<file path="src/rtl/pwm_decoder.sv">
// Recovers the 8-bit duty code and period from a sampled PWM waveform, one
// valid strobe per complete period, with stuck-high/stuck-low timeout flags.
module pwm_decoder #(
  parameter int CNT_W       = 8,
  parameter int SYNC_STAGES = 2,
  parameter int TIMEOUT     = 512
) (
  input  logic             clk,
  input  logic             rst,
  input  logic             pwm_in,
  output logic [CNT_W-1:0] duty_out,
  output logic [CNT_W:0]   period_out,
  output logic             duty_valid,
  output logic             stuck_high,
  output logic             stuck_low,
  output logic             locked
);

  localparam int MW = CNT_W + 2;
  localparam int IW = $clog2(TIMEOUT + 1);
  localparam logic [MW-1:0] ONE  = MW'(1);
  localparam logic [IW-1:0] TMAX = IW'(TIMEOUT);

  typedef enum logic [1:0] {IDLE, MEAS, STUCK} state_e;

  state_e                 state_q, state_d;
  logic [SYNC_STAGES-1:0] sync_q;
  logic                   pwm_d_q;
  logic [MW-1:0]          per_q, per_d, hi_q, hi_d;
  logic [IW-1:0]          idle_q;
  logic [CNT_W-1:0]       duty_q, duty_d;
  logic [CNT_W:0]         period_q, period_d;
  logic                   valid_q, valid_d, sh_q, sh_d, sl_q, sl_d, lock_q, lock_d;

  logic pwm_s, rise, to_stuck;
  assign pwm_s    = sync_q[SYNC_STAGES-1];
  assign rise     = pwm_s & ~pwm_d_q;
  // A rise in the same cycle as the timeout wins.
  assign to_stuck = (idle_q == TMAX) && !rise;

  always_ff @(posedge clk) begin
    if (rst) begin
      state_q  <= IDLE;
      sync_q   <= '0;
      pwm_d_q  <= 1'b0;
      per_q    <= '0;
      hi_q     <= '0;
      idle_q   <= '0;
      duty_q   <= '0;
      period_q <= '0;
      valid_q  <= 1'b0;
      sh_q     <= 1'b0;
      sl_q     <= 1'b0;
      lock_q   <= 1'b0;
    end else begin
      state_q  <= state_d;
      sync_q   <= {sync_q[SYNC_STAGES-2:0], pwm_in};
      pwm_d_q  <= pwm_s;
      per_q    <= per_d;
      hi_q     <= hi_d;
      idle_q   <= rise ? '0 : ((idle_q == TMAX) ? TMAX : idle_q + 1'b1);
      duty_q   <= duty_d;
      period_q <= period_d;
      valid_q  <= valid_d;
      sh_q     <= sh_d;
      sl_q     <= sl_d;
      lock_q   <= lock_d;
    end
  end

  always_comb begin
    state_d  = state_q;
    per_d    = per_q;
    hi_d     = hi_q;
    duty_d   = duty_q;
    period_d = period_q;
    valid_d  = 1'b0;
    sh_d     = sh_q;
    sl_d     = sl_q;
    lock_d   = lock_q;
    case (state_q)
      IDLE, MEAS: begin
        if (rise) begin
          if (state_q == MEAS) begin
            duty_d   = (|hi_q[MW-1:CNT_W]) ? '1 : hi_q[CNT_W-1:0];
            period_d = per_q[MW-1] ? '1 : per_q[CNT_W:0];
            valid_d  = 1'b1;
            lock_d   = 1'b1;
          end
          state_d = MEAS;
          per_d   = ONE;
          hi_d    = ONE;
        end else if (to_stuck) begin
          state_d  = STUCK;
          sh_d     = pwm_s;
          sl_d     = ~pwm_s;
          duty_d   = pwm_s ? '1 : '0;
          period_d = '0;
          lock_d   = 1'b0;
          valid_d  = 1'b1;
        end else if (state_q == MEAS) begin
          if (per_q != '1) per_d = per_q + ONE;
          if (pwm_s && hi_q != '1) hi_d = hi_q + ONE;
        end
      end
      STUCK: begin
        // Rise restarts measurement; the first window is partial, so no valid.
        if (rise) begin
          state_d = MEAS;
          sh_d    = 1'b0;
          sl_d    = 1'b0;
          per_d   = ONE;
          hi_d    = ONE;
        end
      end
      default: state_d = IDLE;
    endcase
  end

  assign duty_out   = duty_q;
  assign period_out = period_q;
  assign duty_valid = valid_q;
  assign stuck_high = sh_q;
  assign stuck_low  = sl_q;
  assign locked     = lock_q;

endmodule

</file>
<file path="config.mk">
export PLATFORM = asap7
export DESIGN_NAME = pwm_decoder
export DESIGN_NICKNAME = d
export VERILOG_FILES = /design/src/rtl/pwm_decoder.sv
export SDC_FILE = /design/constraint.sdc
export NUM_CORES = 1
export LEC_CHECK = 0
export ABC_AREA = 1
export ABC_CLOCK_PERIOD_IN_PS = 180
export BUFFER_PORTS_ARGS = -buffer_cell BUFx2_ASAP7_75t_R
export CORE_AREA = 1.5 1.5 10.8 11
export CORNER = BC
export CTS_CLUSTER_SIZE = 14
export DETAILED_ROUTE_END_ITERATION = 12
export DIE_AREA = 0 0 12.3 12.5
export PLACE_DENSITY = 0.83
export SLEW_MARGIN = 0
export SYNTH_ARGS = -nofsm -noshare
export SYNTH_HDL_FRONTEND = slang
export SYNTH_SLANG_ARGS = --single-unit
</file>
<file path="constraint.sdc">
# times in ps, capacitances in fF
create_clock -name clk -period 180 [get_ports clk]
set_input_delay 36 -clock clk [delete_from_list [all_inputs] [get_ports clk]]
set_output_delay 36 -clock clk [all_outputs]
set_load 2 [all_outputs]
</file>
==> results of run 1 <==
==> stage by stage <==
stage                     area (sq um)  utilization (%)  TNS (ps)
after global placement            53.3             62.5     -84.4
final                             56.5             66.2      -119
after floorplan                   46.0                -      -274
after CTS                         55.5             65.1     -23.7
after global routing              56.5             66.2      -232
after detailed placement          53.3             62.5      -198
==> cell usage in the layout, fill, tap and decap left out, drive strengths merged, types with 3 or more instances in the layout <==
cell type  count
OA21          24
AO21          16
XOR2           6
NAND3          5
AND2           8
AOI21         27
INV           61
OAI21         19
NOR2          54
AND3          10
OR4           10
NAND2         58
DFFHQN        56
AND4           3
NOR3           3
BUF           92
==> registers in the layout (all words and copies together) (netlist names) <==
name	flops
duty_out	8
period_out	9
duty_valid	1
stuck_low	1
per_q	10
idle_q	10
pwm_d_q	1
stuck_high	1
state_q	2
locked	1
sync_q	2
hi_q	10
==> area by class of cell <==
class	count	area [sq um]
clock buffers	8	1.36
multi-input cells	248	26.7
repair buffers	84	7.23
flip-flops and latches	56	16.4
fillers	404	28.8
inverters	61	2.77
well taps	68	1.98
==> worst max-delay path: cells and delay by family (launching register included) <==
kind	cells	cell delay (ps)
simple gates	3	82
flops	1	46
compound gates	3	45
buf+inv	1	10
==> worst paths after layout <==
path,to,cells after the start
setup reg to reg,per_q[0],7
setup / recovery,per_q[0],7
hold reg to reg,sync_q[1],1
hold / removal,per_q[2],2
==> where the power goes <==
| group | leakage (nW) | internal (W) | total, W | switching [W] |
|---|---|---|---|---|
| clock network | 1.22 | 0.000200 | 0.000361 | 0.000161 |
| registers | 9.48 | 0.000474 | 0.000479 | 0.00000551 |
| logic | 29.2 | 0.0000337 | 0.0000914 | 0.0000577 |
==> kinds of logic after synthesis <==
logic type      Yosys count
flops                    56
buf+inv                  73
simple gates            151
compound gates           86
xor+xnor                  7
==> what timing repair did <==
item                                   4_1_cts  5_1_grt
pin swaps                                   14       10
hold buffers                                 1        0
gates resized for setup                     10       11
setup buffers                                3        4
endpoints found under the hold margin        1        0
gates cloned                                 2        3
setup endpoints to repair                   43       43
==> metal layers <==
layer  vias up  global-route usage [%]  share of wire (%)
M1        1345                       -                  -
M2        1727                    13.8                 36
M3         121                    15.3                 56
M4          28                    1.12                5.1
M5           0                    1.88                2.8
M6           0                       0                  0
M7           -                       0                  0
==> results_dict.tcl, run 1 <==
set metrics [dict create \
    status "finished with violations" \
    violations "negative setup slack" \
    syn_nets 376 \
    grt_overflow 0 \
    dp_cells 504 \
    diodes 0 \
    hold_path_class "input pin to register" \
    die_width_um 12.3 \
    period_share_pct 105 \
    clkSlewWorstSetupHoldPaths_ps 38 \
    startpoint "idle_q[9]" \
    yosys_warnings 1 \
    place_ws_ps -13.8 \
    nets 459 \
    hold_path_startpoint "rst" \
    powerDensity_mw_per_mm2 16500 \
    wl_m3_um 470 \
    synth_area_sq_um 45.8 \
    grt_pass1_wl_um 1370 \
    grt_usage_pct 6.70 \
    synth_compound_area_share_pct 20.1 \
    synth-main-ff-cell "DFFHQNx1" \
    cp-end-kind "register" \
    crit_top_cell "AOI21x1" \
    clock_path_buffers 2 \
    fp-row-count 34 \
    synthAdderAreaFrac_pct 0 \
    numCtsBuffers 5 \
    tightest_slew_ps 52.1 \
    cp_cell_sequence "INVx2 -> AND4x2 -> AOI21x1 -> OAI21x1 -> NOR2x2 -> NAND2x1 -> AOI21x1" \
    routabilityCongestion 0.543 \
    worstSetupPathType "register to register" \
    reg2reg_from "idle_q[9]" \
    synth_xor_area_share_pct 2.45 \
    firstDrtPassIters 4 \
    clk_latency_ps 46 \
    maxCapViolCount 0 \
    startpoint_type "register" \
    fmax_mhz 5290 \
    drt_drc_violations_left 0 \
    routed_via_density 6.14 \
    h-tree-depth 2 \
    grt_max_degree 26 \
    synth_comb_area_leader "simple AND/OR/NAND/NOR gates" \
    fin_hold_ws_ps 10.0 \
    synthTopCellsByCount "DFFHQNx1, INVx1, NAND2x1, NOR2x1, AOI21x1" \
    async_flop_share_pct 0 \
    synth_top_area_share_pct 35.6 \
    die-area_sq_um 154 \
    ys_top_cells_by_area "DFFHQNx1, NAND2x1, NOR2x1" \
    p_leak_nw 39.9 \
    yosysUniqueCellTypes 25 \
    clkSinkCount 56 \
    rrSetupSlack_ps -9 \
    dieHeight_um 12.5 \
    rsz0062_at_grt "yes" \
    core_area_sq_um 85.3 \
    synth_top_area_cell "DFFHQNx1" \
    cts_tree "built" \
    grt_pass1_vias 3149 \
    dpl.hpwl_um 629 \
    yosys.area_share.simple_pct 33.8 \
    synth.yosys.seq_area_share_pct 35.6 \
    slowest_stage "DFFHQNx1" \
    floorplan.initialDensity_pct 53.7 \
    ys_ff_latch 56 \
    cp.required_ps 222 \
    finalHoldViolCount 0 \
    final.setup.worst_slack_ps -8.87 \
    slowest_delay_ps 46 \
    maxSlewViolCount 0 \
    fin_crit_ps 189 \
    wl_m2_um 306 \
    crit_arrival_ps 231 \
    first_iter_violations 23 \
    syn_avg_cell_area_sq_um 0.123 \
    slew_headroom_pct 83.7 \
    cts-root-buf "BUFx2" \
    irDropWorstVdd_mv 5.48 \
    route.m4.wl_um 43 \
    setup_violations 21 \
    drive_above_1_share_pct 38.7 \
    area_growth_pct 23.2 \
    numPortBuffers 23 \
    fin_worst_skew_ps 5.28 \
    crit_fanout 9 \
    total_power_w 0.000932 \
    wl_per_cell_um 1.61 \
    final_cells 525 \
    ios 24 \
    synth_cells 373 \
    vias 3221 \
    detail_route.wirelength_um 845 \
    antenna_left 0 \
]
Note: power is estimated with default switching activity, not from simulation.
==> run 2: changes to the inputs <==
--- a/config.mk
+++ b/config.mk
@@ -13,7 +13,7 @@
 export CTS_CLUSTER_SIZE = 14
 export DETAILED_ROUTE_END_ITERATION = 12
 export DIE_AREA = 0 0 12.3 12.5
-export PLACE_DENSITY = 0.83
+export PLACE_DENSITY = 0.8
 export SLEW_MARGIN = 0
 export SYNTH_ARGS = -nofsm -noshare
 export SYNTH_HDL_FRONTEND = slang
==> results_dict.tcl, run 2 (synthesis results as in run 1) <==
set metrics [dict create \
    status "finished with violations" \
    violations "negative setup slack" \
    drive_above_1_share_pct 41.6 \
    maxSlewViolCount 0 \
    post_dp_cell_area_sq_um 53.7 \
    maxCapViolCount 0 \
    slew_headroom_pct 82.8 \
    crit_top_cell "NAND2x2" \
    p_leak_nw 41.0 \
    firstDrtPassIters 2 \
    top_regs "hi_q (10), idle_q (10), per_q (10)" \
    rrSetupSlack_ps -7 \
    antenna_left 0 \
    detail_route.wirelength_um 826 \
    die_width_um 12.3 \
    worstSetupPathType "register to register" \
    tns_ps -78.7 \
    clk_latency_ps 45 \
    clkSinkCount 56 \
    grt_overflow 0 \
    finalHoldViolCount 0 \
    cts-root-buf "BUFx2" \
    clkSlewWorstSetupHoldPaths_ps 38 \
    crit_fanout 4 \
    fin_crit_ps 187 \
    r2r_cells 8 \
    ios 24 \
    fp-row-count 34 \
    drt_drc_violations_left 0 \
    hold_path_class "input pin to register" \
    clock_path_buffers 2 \
    grt_max_degree 21 \
    final_common_cell "BUFx3" \
    vias 3205 \
    powerDensity_mw_per_mm2 15000 \
    fin_worst_skew_ps 5.05 \
    n_fill_cell 401 \
    numPortBuffers 23 \
    min_path_cells 3 \
    first_iter_violations 41 \
    cp_cell_sequence "NAND2x2 -> NOR3x2 -> NAND2x2 -> NOR2x2 -> OR2x6 -> BUFx3 -> NOR2x1 -> OA21x2" \
    slowest_stage "DFFHQNx2" \
    floorplan.initialDensity_pct 53.7 \
    cp-end-kind "register" \
    die-area_sq_um 154 \
    irDropWorstVdd_mv 5.79 \
    core_area_sq_um 85.3 \
    dpl.hpwl_um 608 \
    crit_arrival_ps 223 \
    grt_pass1_vias 3055 \
    dieHeight_um 12.5 \
    routabilityCongestion 0.548 \
    setup_violations 23 \
    grt_pass1_wl_um 1350 \
    finalCoreUtilization_pct 67.3 \
    numCtsBuffers 5 \
    h-tree-depth 2 \
    cp.required_ps 216 \
    final_area_sq_um 57.4 \
    fin_hold_ws_ps 11.8 \
    slowest_delay_ps 54 \
    wl_per_cell_um 1.55 \
    routed_via_density 6.02 \
    nets 466 \
    tightest_slew_ps 54.9 \
    grt_usage_pct 6.61 \
    cts_tree "built" \
    startpoint_type "register" \
    layout_common_cells "BUFx3, INVx1, DFFHQNx1" \
    area_growth_pct 25.2 \
    diodes 0 \
    final.setup.worst_slack_ps -6.67 \
    fmax_mhz 5360 \
    rsz0062_at_grt "yes" \
    period_share_pct 104 \
]
[run 2: cell count changes in the layout (fill, tap and decap cells not counted), sizes merged]
cell / delta
NAND2: -1
OR2: -1
BUF: +9
[run 2: layout make-up]
type	instances	area (sq um)	share of cell area, %
clock buffer	8	0.991	1.73
inverter	61	2.78	4.86
multi-input combinational	246	27.0	47.0
sequential	56	16.4	28.6
tap	68	1.98	3.46
timing repair buffer	93	8.24	14.4
[run 2: timing repair]
| action | 4_1_cts | 5_1_grt |
|---|---|---|
| hold endpoints to repair | 1 | 0 |
| gates resized for setup | 3 | 22 |
| gates cloned | 1 | 3 |
| setup buffers | 3 | 8 |
| hold buffers | 1 | 0 |
| pin swaps | 7 | 20 |
| setup endpoints to repair | 39 | 43 |
[run 2: per-stage QoR]
step,cells,worst slack [ps],total power (W)
finish,532,-6.67,0.000860
global route,532,-11.8,0.000878
global placement,508,-3.05,0.000579
detailed placement,508,-6.49,0.000580
floorplan,373,-15.7,0.000562
CTS,521,-2.66,0.000853
[run 2: metal layers]
metal	vias up	wire [um]	global-route usage [%]	part of all wire, %
M1	1357	-	-	-
M2	1727	329	14.8	40
M4	24	40	1.09	4.8
M5	0	19	1.69	2.3
M3	97	437	14.1	53
M7	-	0	0	0
M6	0	0	0	0
[run 2: final timing paths]
kind,start,endpoint
max,idle_q[0],period_out[6]
max reg2reg,idle_q[0],period_out[6]
min reg2reg,sync_q[0],sync_q[1]
min,pwm_in,sync_q[0]
[run 2: report_power, final]
part	total [W]	switching, W	internal, W
logic	0.0000965	0.0000593	0.0000372
registers	0.000479	0.00000581	0.000474
clock network	0.000284	0.000152	0.000133
[run 2: worst max-delay path: cells and delay by family (launching register included)]
family,cells,cell delay (ps)
AO/OA/AOI/OAI,1,15
buffers and inverters,1,17
flip-flops,1,54
AND/OR/NAND/NOR,6,91
==> run 3: changes to the inputs <==
--- a/config.mk
+++ b/config.mk
@@ -14,6 +14,8 @@
 export DETAILED_ROUTE_END_ITERATION = 12
 export DIE_AREA = 0 0 12.3 12.5
 export PLACE_DENSITY = 0.8
+export RECOVER_POWER = 50
+export SETUP_SLACK_MARGIN = 2.0
 export SLEW_MARGIN = 0
 export SYNTH_ARGS = -nofsm -noshare
 export SYNTH_HDL_FRONTEND = slang
==> constraint.sdc (replaced) <==
# times in ps, capacitances in fF
create_clock -name clk -period 180 [get_ports clk]
set_input_delay 36 -clock clk [delete_from_list [all_inputs] [get_ports clk]]
set_output_delay 36 -clock clk [all_outputs]
set_load 1 [all_outputs]
==> results_dict.tcl, run 3 (synthesis results as in run 1) <==
set metrics [dict create \
    status "finished with violations" \
    violations "negative setup slack" \
    rrSetupSlack_ps -8 \
    period_share_pct 105 \
    fin_crit_ps 188 \
    h-tree-depth 2 \
    crit_arrival_ps 224 \
    maxSlewViolCount 0 \
    startpoint_type "register" \
    nets 468 \
    final.setup.worst_slack_ps -8.27 \
    ios 24 \
    clk_latency_ps 45 \
    setup_violations 38 \
    fin_hold_ws_ps 10.8 \
    grt_pass1_wl_um 1370 \
    cp-end-kind "register" \
    final_cells 534 \
    fin_worst_skew_ps 5.99 \
    clock_path_buffers 2 \
    dieHeight_um 12.5 \
    numPortBuffers 23 \
    finalCoreUtilization_pct 67.6 \
    cts_tree "built" \
    grt_max_degree 21 \
    fmax_mhz 5310 \
    r2r_cells 8 \
    fp-row-count 34 \
    antenna_left 0 \
    cts-root-buf "BUFx2" \
    dpl.hpwl_um 612 \
    slew_headroom_pct 74.9 \
    die_width_um 12.3 \
    grtUsagem2_pct 14.7 \
    reg2reg_to "period_out[8]" \
    wl_per_cell_um 1.56 \
    crit_fanout 5 \
    final_area_sq_um 57.7 \
    worstSetupPathType "register to register" \
    tightest_slew_ps 80.4 \
    post_dp_cell_area_sq_um 53.8 \
    area_growth_pct 25.8 \
    numCtsBuffers 5 \
    diodes 0 \
    final_common_cell "BUFx3" \
    grt_usage_pct 6.73 \
    routabilityCongestion 0.525 \
    floorplan.initialDensity_pct 53.7 \
    first_iter_violations 87 \
    min_path_cells 3 \
    hold_path_class "input pin to register" \
    cp.required_ps 216 \
    tns_ps -146 \
    grt_pass1_vias 3083 \
    finalHoldViolCount 0 \
    gr-usage-m4_pct 0.860 \
    maxCapViolCount 0 \
    firstDrtPassIters 3 \
    hold_path_startpoint "pwm_in" \
    drive_above_1_share_pct 41.2 \
    p_leak_nw 41.3 \
    clkSinkCount 56 \
    dp_cells 509 \
    top_regs "hi_q (10), idle_q (10), per_q (10)" \
    layout_common_cells "BUFx3, INVx1, DFFHQNx1" \
    clkSlewWorstSetupHoldPaths_ps 39 \
    grt_overflow 0 \
    vias 3213 \
    die-area_sq_um 154 \
    reg2reg_from "idle_q[0]" \
    core_area_sq_um 85.3 \
    routed_via_density 6.02 \
    rsz0062_at_grt "yes" \
    gr-max-usage-layer "M3" \
    powerDensity_mw_per_mm2 15500 \
    drt_drc_violations_left 0 \
    hold_end "sync_q[0]" \
    use_m3_pct 14.8 \
    irDropWorstVdd_mv 6.15 \
    detail_route.wirelength_um 835 \
]
-- run 3: cell count changes in the layout (fill, tap and decap cells not counted) --
cell / previous run / this run
NAND2x2: 22 / 20
BUFx12: 0 / 1
BUFx2: 31 / 30
BUFx3: 62 / 61
BUFx6f: 5 / 6
AND4x2: 1 / 0
NOR2x2: 14 / 15
INVx3: 0 / 1
NAND2x1: 35 / 38
AND4x1: 2 / 3
NOR2x1: 40 / 39
-- run 3: timing repair --
| action | CTS | global route |
|---|---|---|
| hold buffers | 1 | 0 |
| gates cloned | 2 | 2 |
| setup endpoints to repair | 43 | 45 |
| endpoints found under the hold margin | 1 | 0 |
| setup buffers | 8 | 4 |
| resized for setup | 7 | 18 |
| pin swaps | 19 | 24 |
-- run 3: layout make-up --
| type | instances | area [sq um] |
|---|---|---|
| multi-input cells | 247 | 27.0 |
| well taps | 68 | 1.98 |
| clock inverters | 1 | 0.0729 |
| clock buffers | 7 | 1.04 |
| flip-flops and latches | 56 | 16.4 |
| repair buffers | 94 | 8.41 |
| inverters | 61 | 2.78 |
| fillers | 418 | 27.6 |
-- run 3: worst max path at each step --
stage	startpoint	to	slack, ps	depth (start not counted)
4_1_cts	idle_q[0]	idle_q[8]	-6	9
3_3_place_gp	idle_q[0]	per_q[9]	-3	8
2_1_floorplan	idle_q[1]	idle_q[8]	-16	9
5_1_grt	idle_q[0]	hi_q[0]	-12	8
6_report	idle_q[0]	period_out[8]	-8	8
3_5_place_dp	idle_q[0]	per_q[9]	-7	8
-- run 3: per-stage QoR --
stage	power, W	worst slack [ps]
after floorplan	0.000562	-15.7
after CTS	0.000885	-5.79
after global placement	0.000579	-3.30
final	0.000893	-8.27
after global routing	0.000909	-12.4
after detailed placement	0.000580	-7.19
-- run 3: critical path: stages, from the launching register on --
cell	delay, ps
DFFHQNx2	56
NAND2x2	18
NOR3x2	16
NAND2x2	16
NOR2x2	10
OR2x6	22
BUFx12f	15
NOR2x1	8
OA21x2	16
-- run 3: report_power, final --
part	switching, W	internal, W
Sequential	0.00000594	0.000474
Clock	0.000158	0.000154
Combinational	0.0000599	0.0000409
-- run 3: metal layers --
metal  vias up  wire length [um]
M7           -                 0
M6           0                 0
M5           0                21
M4          24                35
M3         107               438
M2        1720               340
M1        1362                 -
